<file path="src/rtl/arb_pkg.sv">
// Shared types and defaults for the round-robin output-mux arbiter.
package arb_pkg;

   typedef enum logic {
      IDLE  = 1'b0,
      GRANT = 1'b1
   } arb_state_t;

   localparam int ARB_MAX_BURST = 4;

endpackage

</file>
<file path="src/rtl/rr_pick.sv">
// Combinational round-robin picker: first set request at or after last+1, wrapping.
module rr_pick #(
   parameter int N_REQ = 3,
   parameter int IW    = $clog2(N_REQ)
) (
   input  logic [N_REQ-1:0] req,
   input  logic [IW-1:0]    last,
   output logic             any,
   output logic [IW-1:0]    idx
);

   logic [2*N_REQ-1:0] dbl;

   assign dbl = {req, req};
   assign any = |req;

   // Walk offsets from farthest to nearest so the nearest set bit wins.
   always_comb begin
      int pos;
      pos = 0;
      idx = '0;
      for (int k = N_REQ; k >= 1; k--) begin
         pos = int'(last) + k;
         if (dbl[pos]) begin
            idx = (pos >= N_REQ) ? IW'(pos - N_REQ) : IW'(pos);
         end
      end
   end

endmodule

</file>
<file path="src/rtl/rr_mux_arbiter.sv">
// Round-robin arbiter sharing one registered output between N_REQ requesters.
// Optional checkers compiled in when ARB_ONEHOT_CHECK_EN is defined.
module rr_mux_arbiter
   import arb_pkg::*;
#(
   parameter int N_REQ     = 3,
   parameter int DW        = 8,
   parameter int MAX_BURST = ARB_MAX_BURST
) (
   input  logic                     clk,
   input  logic                     rst_n,
   input  logic [N_REQ-1:0]         req,
   input  logic [DW-1:0]            data [N_REQ],
   output logic [N_REQ-1:0]         gnt,
   output logic                     out_valid,
   output logic [DW-1:0]            out_data,
   output logic [$clog2(N_REQ)-1:0] out_src,
   input  logic                     out_ready
);

   localparam int IW = $clog2(N_REQ);
   localparam int BW = $clog2(MAX_BURST + 1);
   localparam logic [BW-1:0] BURST_LAST = BW'(MAX_BURST);

   arb_state_t    state, state_next;
   logic [IW-1:0] owner, owner_next;
   logic [IW-1:0] last, last_next;
   logic [BW-1:0] beats, beats_next, beats_inc;
   logic          valid_next;
   logic [DW-1:0] data_next;
   logic [IW-1:0] src_next;
   logic          accept;
   logic          pick_any;
   logic [IW-1:0] pick_idx;

   rr_pick #(
      .N_REQ (N_REQ),
      .IW    (IW)
   ) u_pick (
      .req  (req),
      .last (last),
      .any  (pick_any),
      .idx  (pick_idx)
   );

   assign beats_inc = beats + 1'b1;

   always_ff @(posedge clk or negedge rst_n) begin
      if (!rst_n) begin
         state     <= IDLE;
         owner     <= '0;
         last      <= IW'(N_REQ - 1);
         beats     <= '0;
         out_valid <= 1'b0;
         out_data  <= '0;
         out_src   <= '0;
      end else begin
         state     <= state_next;
         owner     <= owner_next;
         last      <= last_next;
         beats     <= beats_next;
         out_valid <= valid_next;
         out_data  <= data_next;
         out_src   <= src_next;
      end
   end

   always_comb begin
      state_next = state;
      owner_next = owner;
      last_next  = last;
      beats_next = beats;
      valid_next = out_valid;
      data_next  = out_data;
      src_next   = out_src;
      gnt        = '0;
      accept     = 1'b0;

      // A new beat below overrides this consume-clear.
      if (out_valid && out_ready) begin
         valid_next = 1'b0;
      end

      unique case (state)
         IDLE: begin
            if (pick_any) begin
               owner_next = pick_idx;
               beats_next = '0;
               state_next = GRANT;
            end
         end
         GRANT: begin
            accept     = req[owner] && (!out_valid || out_ready);
            gnt[owner] = accept;
            if (!req[owner]) begin
               state_next = IDLE;
               last_next  = owner;
            end else if (accept) begin
               valid_next = 1'b1;
               data_next  = data[owner];
               src_next   = owner;
               beats_next = beats_inc;
               if (beats_inc == BURST_LAST) begin
                  state_next = IDLE;
                  last_next  = owner;
               end
            end
         end
         default: state_next = IDLE;
      endcase
   end

`ifdef ARB_ONEHOT_CHECK_EN
   a_gnt_onehot: assert property (@(posedge clk) disable iff (!rst_n)
      $onehot0(gnt))
      else $error("gnt not onehot0: %b", gnt);

   a_gnt_in_grant: assert property (@(posedge clk) disable iff (!rst_n)
      (gnt != '0) |-> (state == GRANT))
      else $error("gnt asserted outside GRANT");

   a_out_stable: assert property (@(posedge clk) disable iff (!rst_n)
      (out_valid && !out_ready) |=> ($stable(out_data) && $stable(out_src)))
      else $error("output changed while stalled");

   a_beats_bound: assert property (@(posedge clk) disable iff (!rst_n)
      beats <= BURST_LAST)
      else $error("beats exceeded burst limit: %0d", beats);
`else
   // Checkers compiled out; datapath identical.
`endif

endmodule

</file>
<file path="config.mk">
export PLATFORM = asap7
export DESIGN_NAME = rr_mux_arbiter
export DESIGN_NICKNAME = d
export VERILOG_FILES = /design/src/rtl/arb_pkg.sv /design/src/rtl/rr_pick.sv /design/src/rtl/rr_mux_arbiter.sv
export SDC_FILE = /design/constraint.sdc
export NUM_CORES = 1
export LEC_CHECK = 0
export ABC_AREA = 1
export BUFFER_PORTS_ARGS = -buffer_cell BUFx2_ASAP7_75t_R
export CAP_MARGIN = 30
export CORE_MARGIN = 2
export CORE_UTILIZATION = 40
export CORNER = TC
export DETAILED_ROUTE_END_ITERATION = 8
export GPL_TIMING_DRIVEN = 0
export PLACE_DENSITY_LB_ADDON = 0.25
export SYNTH_ARGS = -nofsm -noshare
export SYNTH_HDL_FRONTEND = slang
export SYNTH_HIERARCHICAL = 1
export SYNTH_MINIMUM_KEEP_SIZE = 0
export SYNTH_SLANG_ARGS = --single-unit
</file>
<file path="constraint.sdc">
# times in ps, capacitances in fF
create_clock -name clk -period 240 [get_ports clk]
set_clock_uncertainty 10 [all_clocks]
set_input_delay 24 -clock clk [delete_from_list [all_inputs] [get_ports clk]]
set_output_delay 24 -clock clk [all_outputs]
set_load 2 [all_outputs]
</file>
### Word-level counts from Yosys, hierarchy flattened

Cells that the tools add are included.

| word-level totals | value |
|---|---|
| output and inout bits | 14 |
| word-level logic and storage cells | 81 |
| bits in registers | 19 |
| bits of input ports | 30 |

| cells by class | value |
|---|---|
| bitwise operators | 3 |
| mux-type cells | 39 |
| eq/ne operators | 6 |
| reduce and logical (&&, ||, !) cells | 10 |
| $lt $le $gt $ge | 9 |
| add/subtract/negate cells | 7 |

Operators by type and width:

| operator | count |
|---|---|
| 2-to-1 mux 2 bit | 9 |
| binary-select mux 8 bit (select 2 bit) | 1 |
| 2-to-1 mux 1 bit | 16 |
| 2-to-1 mux 8 bit | 2 |
| < comparator 3 x 4 -> 1 bit (second input constant) | 3 |
| 2-to-1 mux 3 bit | 4 |
| binary-select mux 1 bit (select 3 bit) | 3 |
| >= comparator 3 x 2 -> 1 bit (second input constant) | 3 |
| AND reduction 3 bit | 3 |
| inequality test 2 x 1 -> 1 bit (second input constant) | 4 |
| adder 2 x 2 -> 3 bit (second input constant) | 2 |
| case mux 3 bit (2 select lines) | 1 |
| subtractor 2 x 1 -> 2 bit (second input constant) | 3 |
| adder 2 x 1 -> 3 bit (second input constant) | 1 |
| adder 3 x 1 -> 3 bit (second input constant) | 1 |
| bitwise AND 3 bit | 1 |
| == test 3 bit (second input constant) | 1 |
| >= comparator 3 bit (second input constant) | 1 |
| logical AND 1 bit | 3 |
| < comparator 2 x 3 -> 1 bit (second input constant) | 1 |
| inverter 2 -> 3 bit | 1 |
| OR reduction 3 bit | 1 |
| binary-select mux 1 bit (select 2 bit) | 1 |
| demux 1 bit (select 2 bit) | 1 |
| other kinds (7) | 7 |

### Longest topological paths before layout

Gate-level depths: netlist of the first run.

| depth | value |
|---|---|
| depth in word-level cells | 7 |
| mapped depth | 10 |
| depth with buffers taken out | 9 |

### Cells and area by module

Netlist of the first run, hierarchy kept.

By module, submodules not included:

| module | sequential area each (um2) | times used | cells each | area an instance (um2) |
|---|---|---|---|---|
| rr_mux_arbiter | 7.203 | 1 | 146 | 18.560 |
| rr_pick | 0.000 | 1 | 39 | 4.301 |

### Worst setup path before layout of the first run

No wires, ideal clock.

| timing path | value |
|---|---|
| path kind | register to output |
| start point | reg owner[0] |
| end point | out gnt[0] |
| required time | 206.0 ps |
| stages on the path, launching flop included | 7 |
| data arrival time | 225.2 ps |
| path buffers | 1 |
| path slack | -19.2 ps |
| path through | DFFASRHQNx1 > NAND3x2 > INVx1 > OAI21x1 > NOR2x2 > BUFx12f > AND3x1 |

| between the ends | value |
|---|---|
| longest elaborated chain between the ends | 6 |
| elaborated cells on any way between the ends | 10 |
| those cells by class | order compare (2); mux (5); bitwise (1); reduce/logical (2) |

Ends and longest elaborated chain:

| element | RTL line | source |
|---|---|---|
| start: declaration | rr_mux_arbiter.sv:26 | `logic [IW-1:0] owner, owner_next;` |
| start signal: assignment | rr_mux_arbiter.sv:59 | `owner <= owner_next;` |
| < comparator 2 x 3 -> 1 bit (implied by the code) or >= comparator 2 x 1 -> 1 bit (tied branches) | rr_mux_arbiter.sv:94 | `gnt[owner] = accept;` |
| logical AND 1 bit (implied by the code) | rr_mux_arbiter.sv:94 |  |
| 2-to-1 mux 1 bit (implied by the code) | rr_mux_arbiter.sv:94 |  |
| demux 1 bit (select 2 bit) | rr_mux_arbiter.sv:94 |  |
| bitwise AND 3 bit (no line) * | -- |  |
| 2-to-1 mux 3 bit * | rr_mux_arbiter.sv:84 | `unique case (state)` |
| end: declaration | rr_mux_arbiter.sv:14 | `output logic [N_REQ-1:0] gnt,` |

Every way passes the cells marked *; elsewhere a longest branch is shown, timed or not. The select of a mux whose other input is x is not followed.

### Worst setup path after layout of the first run

Same ends and word-level chain as after synthesis.

==> results of run 1 <==
==> cell usage after synthesis (all sizes together) <==
cell type / instances
INV: 29
AND3: 27
OAI21: 25
NAND2: 24
DFFASRHQN: 19
NOR2: 13
BUF: 11
AOI21: 9
OR3: 9
AND2: 6
AO21: 3
NAND3: 3
XNOR2: 2
AND4: 1
OA21: 1
OR2: 1
TIEHI: 1
XOR2: 1
==> worst min-delay path by stage <==
stage	start	end	cells after the start
5_1_grt	rst_n	last[1]	5
4_1_cts	rst_n	last[1]	5
2_1_floorplan	rst_n	last[1]	0
3_3_place_gp	rst_n	out_src[1]	1
3_5_place_dp	rst_n	out_src[1]	1
6_report	out_ready	beats[2]	4
==> kinds of logic (layout without fill, tap and decap cells) <==
group,after synthesis,count (layout),share of synthesized area [%]
AND/OR/NAND/NOR,84,84,35.0
buffers and inverters,40,111,12.1
AO/OA/AOI/OAI,38,38,18.9
flip-flops,19,19,31.5
XOR/XNOR,3,3,2.23
other,1,19,0.191
==> final cells by class <==
class	count	share of cell area, %
Multi-Input combinational cell	125	42.8
Sequential cell	19	22.6
Timing Repair Buffer	69	17.9
Tap cell	54	4.95
Inverter	29	4.49
Buffer	9	3.75
Tie cell	19	2.61
Clock buffer	4	0.916
==> sequential cells by signal, indices dropped and copies added, names as in the netlist <==
signal,flops
last,2
out_src,2
out_valid,1
beats,3
state,1
out_data,8
owner,2
==> power breakdown <==
group,switching [uW],leakage [uW],internal [uW]
combinational,329,0.0217,282
clock,27.6,0.000273,17.0
sequential,27.6,0.00312,144
==> what timing repair did <==
action | in CTS | in global routing
hold endpoints to repair | 19 | 0
gates cloned | 1 | 1
pin swaps | 10 | 11
setup buffers | 12 | 7
hold buffers | 5 | 0
setup endpoints to repair | 19 | 20
resized for setup | 6 | 17
==> routing by layer <==
metal | vias to the layer above | track usage (%) | routed length [um]
M7 | - | 0 | 0
M3 | 90 | 9.33 | 242
M2 | 981 | 10.2 | 204
M4 | 30 | 1.68 | 39
M6 | 0 | 0 | 0
M5 | 2 | 2.03 | 38
M1 | 745 | - | -
==> metrics by stage <==
stage	total power, uW	TNS, ps	instance area, sq um	setup WS [ps]
3_3_place_gp	680	-446	28.5	-42.9
4_1_cts	774	-511	30.4	-67.2
2_1_floorplan	601	-203	23.8	-16.9
3_5_place_dp	683	-463	28.5	-43.5
5_1_grt	864	-806	31.8	-80.3
6_report	827	-573	31.8	-66.0
==> worst min-delay path: cells and delay by family <==
family	cells	cell delay (ps)
buffers and inverters	1	13
AND/OR/NAND/NOR	1	18
AO/OA/AOI/OAI	2	35
==> reports/qor.csv, run 1 <==
metric,value,unit
Yosys top cell area share,31.5,%
# H-tree levels,1,
I/O pins,44,
Synth Cell Area,22.9,sq um
fin crit share,127,%
RR Startpoint,owner[0],
Final Net Count,305,
RSZ-0062 raised after global routing,yes,
register area,7.20,sq um
Reg2Reg Depth,11,
Final Non-Filler Cells,328,
Final min period,306,ps
Setup Viol. Count Final,19,
"commonest non-fill, non-tap cell in the layout",BUFx2,
worst-path cell with the longest stage delay,DFFASRHQNx1,
largest net degree at the start of global routing,19,
Die ar.,134,sq um
Leak,0.0251,uW
Finished Core Util,58.2,%
outcome,"finished, violations left",
Least-Margin Pin Slew,83.2,ps
CORE AREA,54.7,sq um
crit path buf inv count,4,
Setup crit end kind,output port,
Hold Path Class,in -> reg,
critical path class,reg -> out,
top post-synthesis cells by area,"DFFASRHQNx1 32%, OAI21x1 13%, AND3x1 10%",
Via Count,1848,
number of global-route vias before repair,1745,
Final WS setup,-66.0,ps
endpoints failing hold,0,
"antenna viol nets, final",0,
footprint of the multi-input gates,13.6,sq um
DRC,0,
fillers,299,
CTS root buffer,BUFx2,
critical path data arrival time,272,ps
type of origin of the critical path,flop,
sequential fraction of the synthesis area,31.5,%
"Top cell by count, worst path",BUFx3,
1st-pass router iterations,2,
WL final,524,um
ant diodes,0,
Yosys top cell by area,DFFASRHQNx1,
critical-path cell list,"BUFx3, INVx2, NAND2x1, AOI21x1, OAI21x1, NOR2x2, BUFx12f, AND3x1, BUFx3",
"Reg clk slew, reported paths",32,ps
Setup crit start,owner[0],
die extent in y,11.6,um
fmax,3270,MHz
Min Hold Slack,16.6,ps
routability cong.,0.544,
Port Buf Inserts,43,
Sink Count,19,
Gate Count Post-Synth,185,
Clock Latency Late Sink,45,ps
maximum vdd drop,0.00599,V
"Area growth, synth to finish",39.3,%
vias per cell,5.63,
cell row count,27,
Relative slew margins,74.0,%
Initial Util,41.8,%
first-iteration detailed-routing DRC count,49,
layout cell share with drive strength beyond 1,42.0,%
top fanout value on the critical path,4,
required time worst endpoint,206,ps
"Remaining Overflow, GRT",0,
total of max-cap violations,0,
synth unique cells,29,
reg2reg setup slack,-36,ps
placed insts,300,
first-pass GRT wire length,849,um
total CTS buffers,3,
most frequent cells in the layout,"55 x BUFx2, 27 x AND3x1, 25 x OAI21x1",
failing checks,setup timing,
P per Cell Area,26000,nW/um^2
register bit total from synthesis,19,
max-slew violations,0,
die width,11.6,um
synth warn,33,
Detailed Place HPWL,394,um
worst reg2reg endpoint,beats[2],
WL/cell,1.60,um
gr usage total,4.77,%
CTS Buffer Depth,2,
cell family with most CP delay,buffers and inverters,
Worst Setup EP,gnt[0],
CTS tree,built,
Mean Syn Cell Area,0.124,sq um
CP peak stage delay,66,ps
cell depth of the worst setup path,9,
Power figures use the tool's default switching activity.
==> run 2, diff against run 1 <==
Settings changed: SYNTH_HIERARCHICAL 1 to not set, SYNTH_MINIMUM_KEEP_SIZE 0 to not set.
==> run 2 against run 1 <==
Against the previous run: the run still ends with setup timing unresolved; area after synthesis down 4.7%; count of clock-buffer cells in the layout stayed put; via count decreased by 5.4%; sequential cell count stayed put; fmax increased by 3.4%; final cell count decreased by 2.7%; hold slack got worse by 13 ps; register-to-register slack is essentially flat.
==> reports/qor.csv, run 2 <==
metric,value,unit
Leak,0.0248,uW
RSZ-0062 raised after global routing,yes,
switching part of the total,44.5,%
Yosys top cell area share,33.1,%
Finished Core Util,61.4,%
most frequent cells in the layout,"53 x BUFx2, 27 x AND3x1, 21 x INVx1",
top_reg_cell synth,DFFASRHQNx1,
Final WS setup,-55.9,ps
Mean Syn Cell Area,0.124,sq um
1st-pass router iterations,4,
CTS tree,built,
cell with the most instances after synthesis,AND3x1,
Reg with most FFs,out_data,
I/O pins,44,
P_sw,411,uW
Setup Viol. Count Final,16,
clock share of power,6.6,%
asr flop ratio synth,100,%
synth cell count leaders,"27 x AND3x1, 24 x INVx1, 19 x DFFASRHQNx1, 19 x NOR2x1, 15 x NAND2x1",
Yosys top cell by area,DFFASRHQNx1,
first-iteration detailed-routing DRC count,64,
DRC,0,
synth unique cells,23,
Int Power,513,uW
Min Hold Slack,3.27,ps
ant diodes,0,
Detailed Place HPWL,382,um
Final Net Count,298,
synth warn,1,
footprint of the multi-input gates,13.1,sq um
Place WS,-33.7,ps
WL/cell,1.59,um
"commonest non-fill, non-tap cell in the layout",BUFx2,
Relative slew margins,70.3,%
total of max-cap violations,0,
endpoints failing hold,0,
Clock Latency Late Sink,48,ps
maximum vdd drop,0.00560,V
CORE AREA,51.2,sq um
P per Cell Area,29400,nW/um^2
vias per cell,5.48,
Hold Path Class,in -> reg,
CTS root buffer,BUFx2,
# H-tree levels,1,
gr usage total,4.80,%
largest net degree at the start of global routing,19,
critical path class,reg -> out,
TNS Setup,-466,ps
max FFs per register,8,
Port Buf Inserts,43,
layout cell share with drive strength beyond 1,44.2,%
CTS Buffer Depth,2,
WL final,507,um
routability cong.,0.536,
Least-Margin Pin Slew,95.0,ps
outcome,"finished, violations left",
Comb pwr share,72.1,%
fin crit share,123,%
register area,7.20,sq um
fmax,3380,MHz
Via Count,1749,
register bit total from synthesis,19,
Die ar.,129,sq um
top fanout value on the critical path,6,
die extent in y,11.4,um
number of global-route vias before repair,1609,
Final min period,296,ps
sequential fraction of the synthesis area,33.1,%
top post-synthesis cells by area,"DFFASRHQNx1 33%, AND3x1 11%, NOR2x1 7.6%",
critical path data arrival time,262,ps
Synth Cell Area,21.8,sq um
fillers,286,
failing checks,setup timing,
"Reg clk slew, reported paths",36,ps
"antenna viol nets, final",0,
total CTS buffers,3,
largest registers,"out_data x8, beats x3",
"Remaining Overflow, GRT",0,
max-slew violations,0,
Setup crit end kind,output port,
Gate Count Post-Synth,176,
"Area growth, synth to finish",44.2,%
Sink Count,19,
cell row count,26,
register share of total power,21.3,%
die width,11.4,um
type of origin of the critical path,flop,
required time worst endpoint,206,ps
first-pass GRT wire length,787,um
Initial Util,42.6,%
## run 2: cell families after synthesis
| group | share of synthesized area (%) |
|---|---|
| AOI/OAI and AO/OA | 14.5 |
| xor gates and xnor gates | 0.736 |
| buffers and inverters | 9.37 |
| DFF | 33.1 |
| other | 0.201 |
| and+or+nand+nor | 42.1 |
## run 2: critical path, stage by stage, from the launching register on
cell and delay, ps:
DFFASRHQNx1 66, BUFx6f 25, AND2x4 20, OAI21x1 13, AOI21x1 18, NAND2x2 17
BUFx6f 22, NOR2x1 9, BUFx3 22
## run 2: power by group through the flow
stage                     Clock (uW)  Combinational (uW)  Sequential, uW
after global placement             0                 531             198
after global routing            65.5                 697             200
after floorplan                    0                 452             195
after detailed placement           0                 534             198
final                           61.1                 666             196
after CTS                       62.6                 583             197
## run 2: final timing paths
path	start	end	slack, ps	cells after the start
worst max-delay path	owner[0]	gnt[1]	-56	8
worst min-delay path	data[17]	out_data[1]	3	4
worst max register to register	owner[0]	out_data[3]	-36	10
worst min register to register	state	state	50	1
max in group asynchronous	rst_n	state	157	5
min in group asynchronous	rst_n	last[1]	16	5
## run 2: layout make-up
cell class / instances / area share [%]
Tie cell: 19 / 2.65
Tap cell: 52 / 4.83
Buffer: 8 / 3.67
Clock buffer: 4 / 1.35
Multi-Input combinational cell: 121 / 41.8
Timing Repair Buffer: 69 / 18.6
Inverter: 27 / 4.13
Sequential cell: 19 / 22.9
## run 2: per-stage QoR
step | power [uW] | cell area, sq um | cells
finish | 924 | 31.4 | 319
global route | 963 | 31.4 | 319
CTS | 842 | 29.5 | 308
detailed placement | 732 | 27.4 | 289
global placement | 729 | 27.4 | 289
floorplan | 647 | 22.7 | 194
## run 2: timing repair
| item | 4_1_cts | 5_1_grt |
|---|---|---|
| pin swaps | 6 | 9 |
| hold endpoints to repair | 21 | 0 |
| setup buffers | 6 | 10 |
| setup endpoints to repair | 19 | 19 |
| cloned | 0 | 1 |
| resized for setup | 14 | 21 |
| hold buffers | 9 | 0 |
## run 2: metal layers
metal  wire (um)  vias to the layer above  global-route usage, %  share of wire (%)
M7             0                        -                      0                  0
M6             0                        0                      0                  0
M5            24                        0                   1.73                4.7
M4            42                       28                   1.55                8.3
M3           250                       81                   9.59                 49
M2           189                      918                   10.4                 37
M1             -                      722                      -                  -
==> run 3, diff against run 2 <==
Settings changed: CTS_CLUSTER_SIZE set to 12, GPL_TIMING_DRIVEN 0 to 1.
==> run 3 against run 2 <==
Against the previous run: the flow still finishes with violations (setup timing); setup slack gained 4.9 ps; cell area shrank 1.8%; sequential cell count is the same; count of clock-buffer cells in the layout did not move; critical path type unchanged; critical endpoint unchanged; largest power group unchanged; highest routed layer unchanged.
==> reports/qor.csv, run 3 (synthesis gave the netlist of run 2 again) <==
metric,value,unit
outcome,"finished, violations left",
failing checks,setup timing,
CORE AREA,51.2,sq um
Die ar.,129,sq um
Final Non-Filler Cells,321,
most frequent cells in the layout,"53 x BUFx2, 27 x AND3x1, 24 x INVx1",
CTS tree,built,
required time worst endpoint,206,ps
maximum vdd drop,0.00649,V
Least-Margin Pin Slew,87.6,ps
ant diodes,0,
layout cell share with drive strength beyond 1,43.1,%
top fanout value on the critical path,4,
I/O pins,44,
Setup Viol. Count Final,19,
placed insts,298,
type of origin of the critical path,flop,
max FFs per register,8,
Finished Core Util,60.3,%
"commonest non-fill, non-tap cell in the layout",BUFx2,
Hold Path Class,in -> reg,
largest net degree at the start of global routing,20,
Via Count,1767,
# H-tree levels,1,
critical path data arrival time,257,ps
"Area growth, synth to finish",41.6,%
critical-path cell list,"AND2x4, OAI21x1, AOI21x1, NAND2x2, BUFx6f, NOR2x1, BUFx3",
Final Net Count,300,
TNS Setup,-396,ps
endpoints failing hold,0,
1st-pass router iterations,3,
Initial Util,42.6,%
total of max-cap violations,0,
P per Cell Area,28500,nW/um^2
Setup crit end kind,output port,
Clock Latency Late Sink,46,ps
Detailed Place HPWL,396,um
Final min period,291,ps
fin crit share,121,%
CTS root buffer,BUFx2,
fmax,3440,MHz
largest registers,"out_data x8, beats x3",
CTS Buffer Depth,2,
vias per cell,5.50,
Relative slew margins,72.6,%
Leak,0.0235,uW
critical path class,reg -> out,
fillers,286,
CP peak stage delay,82,ps
Port Buf Inserts,43,
"antenna viol nets, final",0,
max-slew violations,0,
DRC,0,
die width,11.4,um
Final WS setup,-51.0,ps
Sink Count,19,
die extent in y,11.4,um
gr usage total,4.93,%
"Reg clk slew, reported paths",34,ps
first-pass GRT wire length,817,um
routability cong.,0.523,
WL final,520,um
total CTS buffers,3,
Reg with most FFs,out_data,
first-iteration detailed-routing DRC count,79,
cell family with most CP delay,flip-flops,
Min Hold Slack,5.36,ps
crit path buf inv count,2,
WL/cell,1.62,um
"Remaining Overflow, GRT",0,
worst-path cell with the longest stage delay,DFFASRHQNx1,
cell row count,26,
RSZ-0062 raised after global routing,yes,
number of global-route vias before repair,1759,
run 3: final cells by class:
class | count | area [sq um] | share of cell area, %
Sequential cell | 19 | 7.20 | 23.4
Tap cell | 52 | 1.52 | 4.92
Tie cell | 19 | 0.831 | 2.70
Clock buffer | 4 | 0.292 | 0.946
Inverter | 27 | 1.25 | 4.07
Multi-Input combinational cell | 121 | 13.0 | 42.0
Timing Repair Buffer | 79 | 6.78 | 22.0
run 3: final timing paths:
kind | cells after the start | startpoint | end | slack (ps)
setup / recovery | 7 | owner[0] | gnt[1] | -51
hold / removal | 4 | data[17] | out_data[1] | 5
setup reg to reg | 9 | owner[0] | out_data[1] | -21
hold reg to reg | 1 | state | state | 55
max in group asynchronous | 5 | rst_n | state | 155
min in group asynchronous | 5 | rst_n | last[1] | 17
run 3: stage by stage:
stage	power [uW]	worst slack (ps)	area [sq um]
6_report	878	-51.0	30.8
5_1_grt	916	-61.3	30.8
4_1_cts	871	-52.8	30.5
3_5_place_dp	762	-16.9	28.2
3_3_place_gp	758	-11.7	28.2
2_1_floorplan	647	-8.25	22.7
run 3: timing repair:
item / CTS / global route
setup buffers: 7 / 2
hold buffers: 9 / 0
endpoints found under the hold margin: 21 / 0
resized for setup: 15 / 4
pin swaps: 12 / 8
gates cloned: 1 / 1
endpoints found under the setup margin: 17 / 20
run 3: tightest hold or removal path, stage by stage:
cell and delay, ps:
BUFx2 15, BUFx2 18, AOI211x1 15, OAI21x1 10
run 3: routing by layer:
| metal | share of wire, % | track usage (%) | wire (um) | up-vias |
|---|---|---|---|---|
| M1 | - | - | - | 726 |
| M2 | 37 | 9.82 | 190 | 934 |
| M3 | 50 | 10.7 | 259 | 81 |
| M4 | 8.1 | 1.55 | 42 | 26 |
| M5 | 5.2 | 1.66 | 27 | 0 |
| M6 | 0 | 0 | 0 | 0 |
| M7 | 0 | 0 | 0 | - |
run 3: where the power goes:
part | switching [uW] | internal, uW | leakage (uW)
registers | 33.1 | 159 | 0.00334
clock network | 29.6 | 17.0 | 0.000273
logic | 336 | 303 | 0.0199
total | 399 | 479 | 0.0235
